**src/rtl/spi_mem_slave_p_if.sv**
```systemverilog
// rtl/spi_mem_slave_p_if.sv - SPI pins and memory bus of the SPI memory slave
interface spi_mem_slave_p_if #(
  parameter int ADDR_W = 16,
  parameter int DATA_W = 8
);
  logic              csb;
  logic              sck;
  logic              si;
  logic              so;
  logic              so_oe;
  logic [ADDR_W-1:0] mem_addr;
  logic [DATA_W-1:0] mem_wdata;
  logic              mem_we;
  logic              mem_re;
  logic [DATA_W-1:0] mem_rdata;

  modport slave (
    input  csb, sck, si, mem_rdata,
    output so, so_oe, mem_addr, mem_wdata, mem_we, mem_re
  );

  modport master (
    output csb, sck, si, mem_rdata,
    input  so, so_oe, mem_addr, mem_wdata, mem_we, mem_re
  );
endinterface

```
**src/rtl/spi_mem_slave_p.sv**
```systemverilog
// rtl/spi_mem_slave_p.sv - SPI mode-0 slave bridging to a single-port memory bus
module spi_mem_slave_p #(
  parameter int ADDR_W   = 16,
  parameter int DATA_W   = 8,
  parameter int AUTO_INC = 1,
  parameter int REQ_WEL  = 0
) (
  input  logic             clk,
  input  logic             rst_n,
  spi_mem_slave_p_if.slave bus
);
  typedef enum logic [2:0] {IDLE, CMD, ADDR, WDATA, RDATA, STATUS, IGNORE} state_t;

  localparam int MAXW_AD = (ADDR_W > DATA_W) ? ADDR_W : DATA_W;
  localparam int MAXW    = (MAXW_AD > 8) ? MAXW_AD : 8;
  localparam int CNT_W   = $clog2(MAXW);

  logic [2:0]        sck_s, csb_s;
  logic [1:0]        si_s;
  logic              sck_rise, sck_fall, csb_rise, csb_fall, si_b;
  state_t            state;
  logic [CNT_W-1:0]  bit_cnt;
  logic [MAXW-2:0]   sr;
  logic [DATA_W-1:0] tx_sr, status;
  logic              wel, is_rd, we_pend, inc_pend, rd_cap;

  // Stage [2] of each sck/csb chain is the edge-detect register; si stays aligned with sck stage [1].
  assign sck_rise = sck_s[1] & ~sck_s[2];
  assign sck_fall = ~sck_s[1] & sck_s[2];
  assign csb_fall = ~csb_s[1] & csb_s[2];
  assign csb_rise = csb_s[1] & ~csb_s[2];
  assign si_b     = si_s[1];
  assign status   = DATA_W'({wel, 1'b0});

  // Two-flop synchronisers plus edge-detect stage; csb idles high so reset exit creates no edge.
  always_ff @(posedge clk or negedge rst_n) begin
    if (!rst_n) begin
      sck_s <= '0;
      csb_s <= '1;
      si_s  <= '0;
    end else begin
      sck_s <= {sck_s[1:0], bus.sck};
      csb_s <= {csb_s[1:0], bus.csb};
      si_s  <= {si_s[0], bus.si};
    end
  end

  // Frame FSM: command/address/data shifting, memory strobes and the so shifter.
  always_ff @(posedge clk or negedge rst_n) begin
    if (!rst_n) begin
      state         <= IDLE;
      bit_cnt       <= '0;
      sr            <= '0;
      tx_sr         <= '0;
      wel           <= 1'b0;
      is_rd         <= 1'b0;
      we_pend       <= 1'b0;
      inc_pend      <= 1'b0;
      rd_cap        <= 1'b0;
      bus.so        <= 1'b0;
      bus.so_oe     <= 1'b0;
      bus.mem_addr  <= '0;
      bus.mem_wdata <= '0;
      bus.mem_we    <= 1'b0;
      bus.mem_re    <= 1'b0;
    end else begin
      bus.mem_we <= 1'b0;
      bus.mem_re <= 1'b0;
      rd_cap     <= bus.mem_re;
      we_pend    <= 1'b0;
      inc_pend   <= 1'b0;
      // A completed write beat strobes one clk after mem_wdata loads; the address steps after that.
      if (we_pend && (REQ_WEL == 0 || wel)) begin
        bus.mem_we <= 1'b1;
        inc_pend   <= (AUTO_INC != 0);
      end
      if (inc_pend) bus.mem_addr <= bus.mem_addr + ADDR_W'(1);

      if (csb_rise) begin
        state     <= IDLE;
        bit_cnt   <= '0;
        bus.so    <= 1'b0;
        bus.so_oe <= 1'b0;
      end else begin
        case (state)
          IDLE: if (csb_fall) begin
            state   <= CMD;
            bit_cnt <= '0;
          end
          CMD: if (sck_rise) begin
            sr      <= {sr[MAXW-3:0], si_b};
            bit_cnt <= bit_cnt + CNT_W'(1);
            if (bit_cnt == CNT_W'(7)) begin
              bit_cnt <= '0;
              case ({sr[6:0], si_b})
                8'h02: begin state <= ADDR; is_rd <= 1'b0; end
                8'h03: begin state <= ADDR; is_rd <= 1'b1; end
                8'h05: begin state <= STATUS; tx_sr <= status; end
                8'h06: begin state <= IGNORE; wel <= 1'b1; end
                8'h04: begin state <= IGNORE; wel <= 1'b0; end
                default: state <= IGNORE;
              endcase
            end
          end
          ADDR: if (sck_rise) begin
            sr      <= {sr[MAXW-3:0], si_b};
            bit_cnt <= bit_cnt + CNT_W'(1);
            if (bit_cnt == CNT_W'(ADDR_W - 1)) begin
              bit_cnt      <= '0;
              bus.mem_addr <= {sr[ADDR_W-2:0], si_b};
              if (is_rd) begin
                bus.mem_re <= 1'b1;
                state      <= RDATA;
              end else begin
                state <= WDATA;
              end
            end
          end
          WDATA: if (sck_rise) begin
            sr      <= {sr[MAXW-3:0], si_b};
            bit_cnt <= bit_cnt + CNT_W'(1);
            if (bit_cnt == CNT_W'(DATA_W - 1)) begin
              bit_cnt       <= '0;
              bus.mem_wdata <= {sr[DATA_W-2:0], si_b};
              we_pend       <= 1'b1;
            end
          end
          RDATA, STATUS: begin
            if (sck_fall) begin
              bus.so    <= tx_sr[DATA_W-1];
              bus.so_oe <= 1'b1;
              tx_sr     <= {tx_sr[DATA_W-2:0], 1'b0};
            end else if (sck_rise) begin
              bit_cnt <= bit_cnt + CNT_W'(1);
              // Last bit of a beat was just sampled by the master: fetch the next word.
              if (bit_cnt == CNT_W'(DATA_W - 1)) begin
                bit_cnt <= '0;
                if (state == STATUS) begin
                  tx_sr <= status;
                end else begin
                  if (AUTO_INC != 0) bus.mem_addr <= bus.mem_addr + ADDR_W'(1);
                  bus.mem_re <= 1'b1;
                end
              end
            end
          end
          default: ;
        endcase
      end
      // Read data arrives one clk after mem_re; it lands well before the next sck_fall.
      if (rd_cap) tx_sr <= bus.mem_rdata;
    end
  end
endmodule

```
**src/flat_wrapper.sv**
```systemverilog
// flat-port wrapper written by rule: the top's interface ports become plain ports
module spi_mem_slave_p_flat 
#(
  parameter int ADDR_W   = 16,
  parameter int DATA_W   = 8,
  parameter int AUTO_INC = 1,
  parameter int REQ_WEL  = 0
)
  (clk, rst_n, bus_csb, bus_sck, bus_si, bus_mem_rdata, bus_so, bus_so_oe, bus_mem_addr, bus_mem_wdata, bus_mem_we, bus_mem_re);
  spi_mem_slave_p_if #(.ADDR_W(ADDR_W), .DATA_W(DATA_W)) bus_i ();
  input  logic clk;
  input  logic rst_n;
  input wire logic [$bits(bus_i.csb)-1:0] bus_csb;
  input wire logic [$bits(bus_i.sck)-1:0] bus_sck;
  input wire logic [$bits(bus_i.si)-1:0] bus_si;
  input wire logic [$bits(bus_i.mem_rdata)-1:0] bus_mem_rdata;
  output wire logic [$bits(bus_i.so)-1:0] bus_so;
  output wire logic [$bits(bus_i.so_oe)-1:0] bus_so_oe;
  output wire logic [$bits(bus_i.mem_addr)-1:0] bus_mem_addr;
  output wire logic [$bits(bus_i.mem_wdata)-1:0] bus_mem_wdata;
  output wire logic [$bits(bus_i.mem_we)-1:0] bus_mem_we;
  output wire logic [$bits(bus_i.mem_re)-1:0] bus_mem_re;
  assign bus_i.csb = bus_csb;
  assign bus_i.sck = bus_sck;
  assign bus_i.si = bus_si;
  assign bus_i.mem_rdata = bus_mem_rdata;
  assign bus_so = bus_i.so;
  assign bus_so_oe = bus_i.so_oe;
  assign bus_mem_addr = bus_i.mem_addr;
  assign bus_mem_wdata = bus_i.mem_wdata;
  assign bus_mem_we = bus_i.mem_we;
  assign bus_mem_re = bus_i.mem_re;
  spi_mem_slave_p #(.ADDR_W(ADDR_W), .DATA_W(DATA_W), .AUTO_INC(AUTO_INC), .REQ_WEL(REQ_WEL)) u_core (.clk(clk), .rst_n(rst_n), .bus(bus_i));
endmodule
```
**config.mk**
```make
export PLATFORM = ihp-sg13g2
export DESIGN_NAME = spi_mem_slave_p_flat
export DESIGN_NICKNAME = d
export VERILOG_FILES = /design/src/rtl/spi_mem_slave_p_if.sv /design/src/rtl/spi_mem_slave_p.sv /design/src/flat_wrapper.sv
export SDC_FILE = /design/constraint.sdc
export NUM_CORES = 1
export LEC_CHECK = 0
export BUFFER_PORTS_ARGS = -buffer_cell sg13g2_buf_2
export CORE_AREA = 18 18 140 143
export DETAILED_ROUTE_END_ITERATION = 6
export DIE_AREA = 0 0 158 161
export GPL_TIMING_DRIVEN = 0
export PLACE_DENSITY = 0.67
export SLEW_MARGIN = 5
export SYNTH_ARGS = -nofsm -noshare
export SYNTH_HDL_FRONTEND = slang
export SYNTH_SLANG_ARGS = --single-unit
```
**constraint.sdc**
```tcl
create_clock -name clk -period 1.9 [get_ports clk]
set_input_delay 0.285 -clock clk [delete_from_list [all_inputs] [get_ports clk]]
set_output_delay 0.285 -clock clk [all_outputs]
set_load 0.01 [all_outputs]
```
### Word level (Yosys, flattened, before mapping)

Index checks and enable logic that the tools add are counted.

* register bits after elaboration: 70
* latch bits: 0
* memory bits (writable): 0
* bits in read-only memories: 0
* input port bits: 13
* output and inout bits: 28
* word-level logic and storage cells: 131
* memories: 0

* add/subtract/negate cells: 2
* multipliers: 0
* divide/modulo/power cells: 0
* magnitude comparators: 0
* eq/ne operators: 25
* shifts and indexed selects: 0
* multiplexer cells: 58
* bitwise operators: 9
* reductions and logical operators: 20

Operator list (number)
* 16-bit 2-to-1 mux: 8
* 8-bit 2-to-1 mux: 9
* 16-bit one-hot mux with 2 select lines: 1
* 4-bit 2-to-1 mux: 7
* 8-bit by 3-bit equality test with 1-bit output (second input constant): 3
* 3-bit by 1-bit != test with 1-bit output (second input constant): 8
* 3-bit 2-to-1 mux: 7
* 1-bit 2-to-1 mux: 19
* 16-bit by 1-bit adder with 16-bit output (second input constant): 1
* 8-bit by 2-bit equality test with 1-bit output (second input constant): 2
* 4-bit one-hot mux with 4 select lines: 1
* 8-bit one-hot mux with 2 select lines: 1
* 4-bit by 1-bit != test with 1-bit output (second input constant): 3
* 5-bit AND reduction: 2
* 3-bit one-hot mux with 3 select lines: 1
* 4-bit AND reduction: 2
* 8-bit AND reduction: 1
* 2-bit nonzero test: 4
* 3-bit by 2-bit equality test with 1-bit output (second input constant): 2
* 3-bit equality test (second input constant): 2
* 1-bit one-hot mux with 2 select lines: 3
* 3-bit one-hot mux with 2 select lines: 1
* 6-bit AND reduction: 1
* 2-bit OR reduction: 3
* 15 further kinds: 22

### Depth between registers and ports, before layout

Gate-level depths: netlist of the first run.

* depth in word-level cells: 8
* depth in mapped cells: 8
* mapped depth without buffers: 6

### Least setup slack after synthesis of the first run

Ideal clock, no wire load.

* path type: reg2reg
* start: register, netlist name u_core.bus.mem_addr[0]
* end: register, netlist name u_core.bus.mem_addr[13]
* library setup time: 0.121 ns
* arrival time: 1.129 ns
* required time: 1.779 ns
* slack: 0.649 ns
* stages on the path, launching flop included: 7
* path buffers: 0
* period minus slack after synthesis: 1.251 ns
* cells stage by stage: dfrbpq_1 nand4_1 nor4_1 nand2_1 xor2_1 o21ai_1 or3_1

* longest elaborated chain between the ends: 8
* elaborated cells between the ends (all ways): 10
* classes of those cells: 1 x add/sub; 9 x mux

RTL lines
* 16-bit by 1-bit adder with 16-bit output (*): RTL line spi_mem_slave_p.sv:77, spi_mem_slave_p.sv:141
* 16-bit 2-to-1 mux: RTL line spi_mem_slave_p.sv:77 `if (inc_pend) bus.mem_addr <= bus.mem_addr + ADDR_W'(1);`
* 16-bit 2-to-1 mux: RTL line spi_mem_slave_p.sv:138 `if (state == STATUS) begin`
* 16-bit 2-to-1 mux: RTL line spi_mem_slave_p.sv:136 `if (bit_cnt == CNT_W'(DATA_W - 1)) begin`
* 16-bit 2-to-1 mux: RTL line spi_mem_slave_p.sv:133 `end else if (sck_rise) begin`
* 16-bit 2-to-1 mux: RTL line spi_mem_slave_p.sv:129 `if (sck_fall) begin`
* 16-bit one-hot mux with 2 select lines: RTL line spi_mem_slave_p.sv:85 `case (state)`
* 16-bit 2-to-1 mux (*): RTL line spi_mem_slave_p.sv:79 `if (csb_rise) begin`

Every way passes the cells marked *; elsewhere a longest branch is shown, timed or not.
A chain may end at the register's enable or synchronous reset.

### Final worst setup path of the first run

* start: register u_core.state[0]
* end: register, netlist name u_core.bus.mem_re

* longest elaborated chain between the ends: 7
* elaborated cells between the ends (all ways): 10
* classes of those cells: 3 x eq/ne; 6 x mux; 1 x reduce/logical

RTL lines
* start: declaration: RTL line spi_mem_slave_p.sv:21 `state_t state;`
* start signal: assignment: RTL line spi_mem_slave_p.sv:51 `state <= IDLE;`
* start signal: assignment: RTL line spi_mem_slave_p.sv:80 `state <= IDLE;`
* start signal: assignment: RTL line spi_mem_slave_p.sv:87 `state <= CMD;`
* 3-bit equality test: RTL line spi_mem_slave_p.sv:85, spi_mem_slave_p.sv:138
* 1-bit 2-to-1 mux: RTL line spi_mem_slave_p.sv:138
* 1-bit 2-to-1 mux: RTL line spi_mem_slave_p.sv:136
* 1-bit 2-to-1 mux: RTL line spi_mem_slave_p.sv:133
* 1-bit 2-to-1 mux: RTL line spi_mem_slave_p.sv:129
* 1-bit one-hot mux with 2 select lines (*): RTL line spi_mem_slave_p.sv:85
* 1-bit 2-to-1 mux (*): RTL line spi_mem_slave_p.sv:79

Marks and branches as above.

==> results by group, run 1 <==
Run status
  • Status: finished with violations
  • Failing checks: max-fanout violations

Route
  • DRC: 0
  • DR iter-0 viols: 178
  • Vias: 3,053
  • Via density: 6.482
  • WL/cell: 26.52 um
  • Drt pass-1 iters: 4
  • Total wire length: 12,490 um
  • ANT nets after route: 0

Final layout
  • NumNets Final: 476
  • # fillers: 849
  • Share of layout cells above drive strength 1: 0.1486
  • Area grow syn2layout: 15.96%
  • Area occupied by registers: 0.003429 mm2
  • Inserted Diodes: 0
  • Design area: 0.007566 mm2
  • Multi-input logic area: 0.002852 mm2

Synthesis
  • Seq cells post-synth: 70
  • Syn_nets: 389
  • Cell with the most instances after synthesis: dfrbpq_1
  • Register area share after synthesis: 0.5256
  • Syn. warnings: 1
  • Synth cell count leaders: dfrbpq_1 (70), o21ai_1 (47), nand2_1 (38)
  • Post-synthesis xor/xnor area fraction: 0.01557
  • Largest family of logic cells by synthesized area: simple AND/OR/NAND/NOR gates
  • Leading area contributor after synthesis: dfrbpq_1
  • Unique cell type count in the Yosys netlist: 32
  • Post-Syn Instances: 376
  • Share of Yosys cell area claimed by the top area cell type: 0.5256
  • Post-synth top flop: dfrbpq_1
  • Mux share of post-synthesis cell area: 0.07509
  • Post-synthesis simple-gate area fraction: 0.2091
  • Synth Area per Inst: 17.35 um2
  • Compound-Gate Fraction of Synth Area: 0.1357
  • Synth Cell Area: 0.006525 mm2
  • Ranking of synthesized cells by area: dfrbpq_1 (53%), mux2_1 (7.5%), o21ai_1 (6.5%), nand2_1 (4.2%), a21oi_1 (3.3%)

Pwr
  • PwrDens: 512.5 mW/mm2
  • Psw: 0.8059 mW
  • Combinational power share: 0.121
  • Worst ir drop on vdd: 5.988 mV
  • Leak pwr: 482.9 nW
  • Clk pwr share: 0.276
  • Sequential fraction of design power: 0.603
  • Sw Share: 0.2078
  • Cell-internal power: 3.071 mW

CTS
  • CTS H-tree depth: 4
  • Worst-path clk slew: 40 ps
  • Clock Path Buffers: 2
  • CTS Sinks: 70
  • Total CTS buffers: 17
  • CTS tree: done
  • Clock latency on the worst-skew pair: 340 ps
  • Root buf cell: buf_4

Floorplan
  • Io pins: 41
  • Initial Utilization: 0.4442
  • Core Rows: 32
  • CORE AREA: 0.01469 mm2
  • Vert. Die Dim: 161 um
  • Die ar.: 0.02544 mm2
  • Die Span X: 158 um
  • N_taps: 0

STA
  • Fin Clk Skew: 5.004 ps
  • Max-fanout violation count: 1
  • Least-Margin Pin Slew: 382.7 ps
  • Min cycle time layout: 1743 ps
  • WHS: 53.04 ps
  • RSZ-0062 raised after global routing: no
  • Fmax: 573.7 MHz
  • Headroom to the max-slew limit: 0.8474
  • Final Max Slew Viols: 0
  • Period utilization: 0.9175
  • Final setup fails: 0
  • Final Hold Viols: 0

Worst setup path
  • FF-to-FF setup slack: 160 ps
  • WP data required: 2110 ps
  • Reg2Reg Depth: 10
  • CP arrival: 1960 ps
  • Terminus of the critical flop-to-flop path: u_core.bus.mem_re
  • Setup crit end kind: flip-flop
  • Startpoint class of the critical path: flip-flop
  • Reg2Reg Launch Point: u_core.state[0]
  • Worst setup path class: reg -> reg
  • Crit path max fanout: 8

GRT
  • Largest net degree at the start of global routing: 17
  • Vias in the first global route: 3,153
  • First-pass GRT wire length: 20,030 um
  • Initial antenna violation count: 0
  • Total GRT Usage: 0.06965
  • GR Overflow Total: 0

Hold path
  • Hold Crit Endpoint: u_core.csb_s[0]
  • Hold depth: 2
  • Worst hold path class: in -> reg
  • Hold Crit Start: bus_csb

Placement
  • GPL Wtd Cong: 0.4826
  • Dpl hpwl: 9337 um
  • IO Port Bufs: 40
  • Cell Area, Placed: 0.007062 mm2

Flow run
  • Max-cap violation count: 0
power groups by stage:
| stage | clock network (mW) | registers, mW | logic [mW] |
|---|---|---|---|
| 2_1_floorplan | 0 | 2.32 | 0.328 |
| 3_3_place_gp | 0 | 2.35 | 0.430 |
| 3_5_place_dp | 0 | 2.36 | 0.459 |
| 4_1_cts | 1.09 | 2.34 | 0.461 |
| 5_1_grt | 1.16 | 2.35 | 0.527 |
| 6_report | 1.07 | 2.34 | 0.469 |
registers in the layout, summed over array words and instances (netlist names), 2 cells and up:
| name | count |
|---|---|
| u_core.bit_cnt | 4 |
| u_core.bus.mem_addr | 16 |
| u_core.bus.mem_wdata | 8 |
| u_core.csb_s | 3 |
| u_core.sck_s | 3 |
| u_core.si_s | 2 |
| u_core.sr | 15 |
| u_core.state | 3 |
| u_core.tx_sr | 8 |
final cells by class:
class                      count  area share
buffer                        13     0.01847
clock buffer                  17     0.05180
clock inverter                10    0.007194
inverter                      21     0.01511
multi-input combinational    272      0.3770
sequential                    70      0.4532
timing repair buffer          68     0.07722
worst max-delay path: stages, from the launching register on:
cell      delay (ps)
dfrbpq_1         170
buf_4             70
buf_1            140
or2_1            200
nor3_2           150
and2_1           150
buf_8             90
buf_1            180
buf_8            130
buf_1            180
a21o_1           170
routing by layer:
metal   track usage  vias up  wire [um]
Metal5            0        -          0
Metal3       0.1166       76       5743
Metal1            -     1563          -
Metal4     0.001397        0        412
Metal2       0.1650     1414       6336
repair_timing:
action | 4_1_cts | 5_1_grt
setup endpoints to repair | 7 | 6
setup buffers | 0 | 2
pin swaps | 0 | 1
gates resized for setup | 1 | 1
hold endpoints to repair | 0 | 2
hold buffers | 0 | 2
cell families (layout without fill, tap and decap cells):
logic type / count (synthesis) / after routing
simple gates: 147 / 147
buf+inv: 34 / 129
mux: 27 / 27
xor+xnor: 7 / 7
compound gates: 91 / 91
flops: 70 / 70
through the flow:
| stage | TNS [ps] | util | setup slack, ps | cells | power, mW |
|---|---|---|---|---|---|
| after floorplan | 0 | - | 649.4 | 376 | 2.648 |
| after global placement | 0 | 0.4689 | 405.0 | 416 | 2.781 |
| after detailed placement | -263.4 | 0.4807 | -62.07 | 440 | 2.815 |
| after CTS | 0 | 0.5116 | 67.81 | 467 | 3.894 |
| after global routing | 0 | 0.5151 | 41.56 | 471 | 4.044 |
| final | 0 | 0.5151 | 156.8 | 471 | 3.877 |
how the worst max path moves through the flow:
stage	start	slack (ps)	to
floorplan	u_core.bus.mem_addr[0]	650	u_core.bus.mem_addr[13]
global placement	u_core.bus.mem_addr[0]	400	u_core.bus.mem_addr[15]
detailed placement	u_core.state[0]	-60	u_core.bus.mem_re
CTS	u_core.state[0]	70	u_core.bus.mem_re
global route	u_core.state[0]	40	u_core.bus.mem_addr[10]
finish	u_core.state[0]	160	u_core.bus.mem_re
placed cells by master (no fill, tap or decap), types with 7 or more instances in the layout:
cell type / instances
nor2b_1: 9
buf_2: 43
nand2b_1: 7
dfrbpq_1: 70
o21ai_1: 47
or3_1: 8
nor2_1: 22
mux2_1: 27
inv_1: 31
buf_8: 18
a22oi_1: 9
nand3_1: 10
nand2_1: 38
a21o_1: 9
nand4_1: 7
a21oi_1: 24
buf_1: 33
nor3_1: 9
nor4_1: 7
and3_1: 7
Power figures use the tool's default switching activity.
==> run 2, diff against run 1 <==
- PLACE_DENSITY: 0.67 -> 0.69
==> run 2 against run 1 <==
Effect of this change:
- the run still ends with max-fanout violations unresolved
- worst setup slack better by 47 ps
- via count up 0.79%
- die area unchanged
- routed wire length up 2.1%
- final cell count up 0.21%
- hold slack worse by 1.8 ps
- clock skew down 0.79 ps
- sequential share of layout area down 0.054 points
- critical path depth unchanged
- non-clock buffer count up 1
- critical path type unchanged
- largest cell class unchanged
==> results by group, run 2 (synthesis results as in run 1) <==
STA
  • Final Max Slew Viols: 0
  • Max-fanout violation count: 1
  • Headroom to the max-slew limit: 0.8435
  • Final setup fails: 0
  • RSZ-0062 raised after global routing: no
  • Period utilization: 0.8929
  • Least-Margin Pin Slew: 392.5 ps
  • Fin Clk Skew: 4.217 ps
  • Fmax: 589.4 MHz
  • Final Hold Viols: 0
  • Min cycle time layout: 1697 ps

Floorplan
  • Vert. Die Dim: 161 um
  • CORE AREA: 0.01469 mm2
  • Die Span X: 158 um
  • Initial Utilization: 0.4442
  • N_taps: 0
  • Die ar.: 0.02544 mm2
  • Core Rows: 32
  • Io pins: 41

Route
  • Metal4 routed WL: 432 um
  • DR iter-0 viols: 194
  • Vias: 3,077
  • Metal3 Wirelength: 5825 um
  • WL/cell: 27.01 um
  • Drt pass-1 iters: 5
  • Metal2 wire length: 6491 um
  • DRC: 0
  • Total wire length: 12,750 um
  • Via density: 6.519
  • ANT nets after route: 0

GRT
  • Largest net degree at the start of global routing: 17
  • First-pass GRT wire length: 20,360 um
  • Initial antenna violation count: 0
  • Total GRT Usage: 0.07039
  • Vias in the first global route: 3,160
  • GR Overflow Total: 0

Worst setup path
  • CP arrival: 1910 ps
  • WP data required: 2110 ps
  • FF-to-FF setup slack: 200 ps
  • Crit path max fanout: 8
  • Reg2Reg Depth: 10
  • Reg2Reg Launch Point: u_core.state[0]
  • Terminus of the critical flop-to-flop path: u_core.bus.mem_re
  • Worst setup path class: reg -> reg
  • Startpoint class of the critical path: flip-flop
  • Setup crit end kind: flip-flop

CTS
  • Worst-path clk slew: 30 ps
  • Clock Path Buffers: 2
  • Root buf cell: buf_4
  • CTS Sinks: 70
  • Total CTS buffers: 17
  • Clock latency on the worst-skew pair: 340 ps
  • CTS tree: done
  • CTS H-tree depth: 4

Pwr
  • Leak pwr: 483.5 nW
  • PwrDens: 511.7 mW/mm2
  • Worst ir drop on vdd: 6.669 mV

Final layout
  • Leading registers by flop count: u_core.bus.mem_addr: 16 flops, u_core.sr: 15 flops
  • NumNets Final: 477
  • Commonest non-fill, non-tap cell in the layout: dfrbpq_1
  • Final core utilization: 0.5157
  • Design area: 0.007575 mm2
  • Max reg flops: 16
  • Share of layout cells above drive strength 1: 0.1504
  • # fillers: 835
  • Commonest non-fill, non-tap cells in the layout: dfrbpq_1 (70), o21ai_1 (47), buf_2 (44)
  • Top reg by flops: u_core.bus.mem_addr
  • Inserted Diodes: 0
  • Area grow syn2layout: 16.10%

Hold path
  • Hold Crit Endpoint: u_core.csb_s[0]
  • Hold depth: 2
  • Hold Crit Start: bus_csb
  • Worst hold path class: in -> reg

Placement
  • GPL Wtd Cong: 0.4854
  • Cell Area, Placed: 0.007062 mm2
  • Dpl hpwl: 9513 um
  • IO Port Bufs: 40

Flow run
  • Max-cap violation count: 0

Run status
  • Status: finished with violations
  • Failing checks: max-fanout violations
==> run 2: cell types whose count changed in the layout (fill, tap and decap cells not counted) <==
cell   previous run  this run
buf_2            43        44
==> run 2: timing repair <==
action	CTS	global route
resized for setup	1	2
hold endpoints to repair	0	2
endpoints found under the setup margin	7	7
gates cloned	0	0
setup buffers	0	3
hold buffers	0	2
pin swaps	0	1
==> run 2: layout make-up <==
cell class / instances / area, um2 / area share
Sequential cell: 70 / 3429 / 0.4527
Timing Repair Buffer: 69 / 593.3 / 0.07832
Clock inverter: 10 / 54.43 / 0.007186
Multi-Input combinational cell: 272 / 2852 / 0.3765
Clock buffer: 17 / 391.9 / 0.05174
Inverter: 21 / 114.3 / 0.01509
Buffer: 13 / 139.7 / 0.01844
==> run 2: per-stage QoR <==
stage | TNS [ps] | hold WS (ps) | power (mW) | std cells | setup slack [ps]
2_1_floorplan | 0 | 183.6 | 2.648 | 376 | 649.4
3_3_place_gp | 0 | 184.2 | 2.779 | 416 | 407.7
3_5_place_dp | -577.9 | 186.3 | 2.812 | 440 | -94.54
4_1_cts | 0 | 15.99 | 3.887 | 467 | 43.93
5_1_grt | 0 | 12.24 | 4.033 | 472 | 88.44
6_report | 0 | 51.26 | 3.876 | 472 | 203.5
==> run 2: how the worst max path moves through the flow <==
stage / cells after the start / slack [ps] / start / endpoint
final: 10 / 200 / u_core.state[0] / u_core.bus.mem_re
after global routing: 11 / 90 / u_core.state[0] / u_core.bus.mem_addr[10]
after global placement: 6 / 410 / u_core.bus.mem_addr[0] / u_core.bus.mem_addr[15]
after floorplan: 6 / 650 / u_core.bus.mem_addr[0] / u_core.bus.mem_addr[13]
after detailed placement: 10 / -90 / u_core.state[0] / u_core.bus.mem_re
after CTS: 10 / 40 / u_core.state[0] / u_core.bus.mem_re
==> run 2: routing by layer <==
| layer | GRT usage | vias up | part of all wire |
|---|---|---|---|
| Metal2 | 0.1691 | 1431 | 0.51 |
| Metal3 | 0.1155 | 81 | 0.46 |
| Metal1 | - | 1565 | - |
| Metal4 | 0.002096 | 0 | 0.034 |
| Metal5 | 0 | - | 0 |
==> run 2: report_power, final <==
group          internal [mW]  switching (mW)  total [mW]
combinational          0.193           0.279       0.472
clock                  0.650           0.421        1.07
sequential              2.23           0.105        2.33
total                   3.07           0.804        3.88
==> run 2: critical path, stage by stage, from the launching register on <==
cell and delay [ps]:
dfrbpq_1 170, buf_4 70, buf_1 140, or2_1 200
nor3_2 160, and2_1 150, buf_8 90, buf_2 140
buf_8 110, buf_1 180, a21o_1 170
==> run 3, diff against run 2 <==
- BUFFER_PORTS_ARGS: -buffer_cell sg13g2_buf_2 -> not set
- CORE_AREA: 18 18 140 143 -> 18 18 190 108
- DIE_AREA: 0 0 158 161 -> 0 0 208 126
- DONT_BUFFER_PORTS: not set -> 1
- PLACE_DENSITY: 0.69 -> 0.66
==> run 3 against run 2 <==
Effect of this change:
- the run still ends with max-fanout violations unresolved
- largest power group unchanged
- clock-buffer cell count unchanged
- routed wire length increased by 0.59%
- total power increased by 18%
- worst setup slack got worse by 30 ps
- final cell count decreased by 11%
- sequential power about the same
- clock skew increased by 7.5 ps
- largest cell class unchanged
- design area decreased by 1.4%
- critical endpoint is now u_core.bus.mem_addr[5]
- core utilization decreased by 1.5 points
- register-to-register slack got worse by 30 ps
==> results by group, run 3 (synthesis results as in run 1) <==
Final layout
  • Commonest non-fill, non-tap cells in the layout: dfrbpq_1 (70), o21ai_1 (47), nand2_1 (38)
  • NumNets Final: 423
  • Area occupied by registers: 0.003429 mm2
  • Top reg by flops: u_core.bus.mem_addr
  • Leading registers by flop count: u_core.bus.mem_addr: 16 flops, u_core.sr: 15 flops
  • Design area: 0.007466 mm2
  • Multi-input logic area: 0.002852 mm2
  • Inserted Diodes: 0
  • Commonest non-fill, non-tap cell in the layout: dfrbpq_1
  • Share of layout cells above drive strength 1: 0.07177
  • Max reg flops: 16
  • # fillers: 836
  • Area grow syn2layout: 14.43%

STA
  • RSZ-0062 raised after global routing: no
  • Final Max Slew Viols: 0
  • Final setup fails: 0
  • Max-fanout violation count: 1
  • Least-Margin Pin Slew: 403.0 ps
  • Min cycle time layout: 1727 ps
  • Fmax: 579.1 MHz
  • Period utilization: 0.9089
  • Final Hold Viols: 0
  • Final WS setup: 173.0 ps
  • Sum Neg Setup Slack: 0 ps
  • Fin Clk Skew: 11.69 ps
  • Headroom to the max-slew limit: 0.8393

CTS
  • Clock Path Buffers: 2
  • Root buf cell: buf_8
  • CTS H-tree depth: 4
  • Total CTS buffers: 17
  • CTS tree: done
  • Worst-path clk slew: 30 ps
  • CTS Sinks: 70
  • Clock latency on the worst-skew pair: 300 ps

Pwr
  • PwrDens: 613.1 mW/mm2
  • Worst ir drop on vdd: 6.958 mV
  • Leak pwr: 511.1 nW
  • Power, Total: 4.578 mW

Hold path
  • Hold depth: 1
  • Worst hold path class: in -> reg
  • Hold Crit Start: bus_csb
  • Hold Crit Endpoint: u_core.csb_s[0]

Route
  • ANT nets after route: 0
  • DR iter-0 viols: 119
  • DRC: 0
  • Drt pass-1 iters: 4
  • WL/cell: 30.68 um
  • Total wire length: 12,820 um
  • Vias: 2,849
  • Via density: 6.816

Floorplan
  • Io pins: 41
  • Vert. Die Dim: 126 um
  • Die ar.: 0.02621 mm2
  • N_taps: 0
  • Die Span X: 208 um
  • CORE AREA: 0.01490 mm2
  • Initial Utilization: 0.4379
  • Core Rows: 23

GRT
  • Total GRT Usage: 0.06946
  • Initial antenna violation count: 0
  • Largest net degree at the start of global routing: 71
  • First-pass GRT wire length: 20,280 um
  • Vias in the first global route: 3,055
  • GR Overflow Total: 0

Placement
  • GPL Wtd Cong: 0.4966
  • Cell Area, Placed: 0.006604 mm2
  • IO Port Bufs: 0
  • Dpl hpwl: 9511 um
  • Dpl ws: -110.0 ps

Run status
  • Status: finished with violations
  • Failing checks: max-fanout violations

Worst setup path
  • Reg2Reg Depth: 11
  • Worst setup path class: reg -> reg
  • Startpoint class of the critical path: flip-flop
  • WP data required: 2060 ps
  • Setup crit end kind: flip-flop
  • Reg2Reg Launch Point: u_core.state[0]
  • Crit path max fanout: 8
  • Terminus of the critical flop-to-flop path: u_core.bus.mem_addr[5]
  • CP arrival: 1890 ps
  • FF-to-FF setup slack: 170 ps

Flow run
  • Max-cap violation count: 0
## run 3: through the flow
stage | hold WS (ps) | util | cells
after floorplan | 183.6 | - | 376
after global placement | 185.2 | 0.4379 | 376
after detailed placement | 184.2 | 0.4433 | 387
after CTS | 2.818 | 0.4988 | 415
after global routing | 13.38 | 0.5012 | 418
final | 40.76 | 0.5012 | 418
## run 3: timing repair
action,4_1_cts,5_1_grt
endpoints found under the hold margin,1,1
hold buffers,1,1
pin swaps,0,1
setup buffers,0,2
resized for setup,1,1
setup endpoints to repair,7,6
## run 3: where the power goes
part           switching (mW)  internal (mW)
clock                   0.520           1.27
sequential              0.109           2.23
combinational           0.263          0.179
## run 3: layout make-up
class | count | share of cell area
clock inverter | 10 | 0.007290
inverter | 21 | 0.01531
clock buffer | 17 | 0.1004
sequential | 70 | 0.4593
timing repair buffer | 15 | 0.01701
multi-input combinational | 272 | 0.3820
buffer | 13 | 0.01871
## run 3: per-layer routing
metal | wire [um] | up-vias | track usage
Metal1 | - | 1458 | -
Metal2 | 5672 | 1328 | 0.1402
Metal3 | 6799 | 61 | 0.1343
Metal4 | 263 | 2 | 0.0003425
Metal5 | 89 | - | 0.002436
## run 3: critical path: stages (launching register included)
cell      delay, ps
dfrbpq_1        170
buf_4            70
buf_1           150
or2_1           200
nor3_2          140
and2_1          160
buf_8           100
buf_1           190
buf_8           130
buf_1           170
nand2_1          90
o21ai_1          50
## run 3: worst max path at each step
stage                                      start                       to  slack (ps)  cells after the start
after CTS                        u_core.state[0]   u_core.bus.mem_addr[5]          60                     11
final                            u_core.state[0]   u_core.bus.mem_addr[5]         170                     11
after global routing      u_core.bus.mem_addr[0]  u_core.bus.mem_addr[13]           5                      6
after global placement    u_core.bus.mem_addr[0]  u_core.bus.mem_addr[15]         270                      6
after floorplan           u_core.bus.mem_addr[0]  u_core.bus.mem_addr[13]         650                      6
after detailed placement         u_core.state[0]   u_core.bus.mem_addr[5]        -110                     11
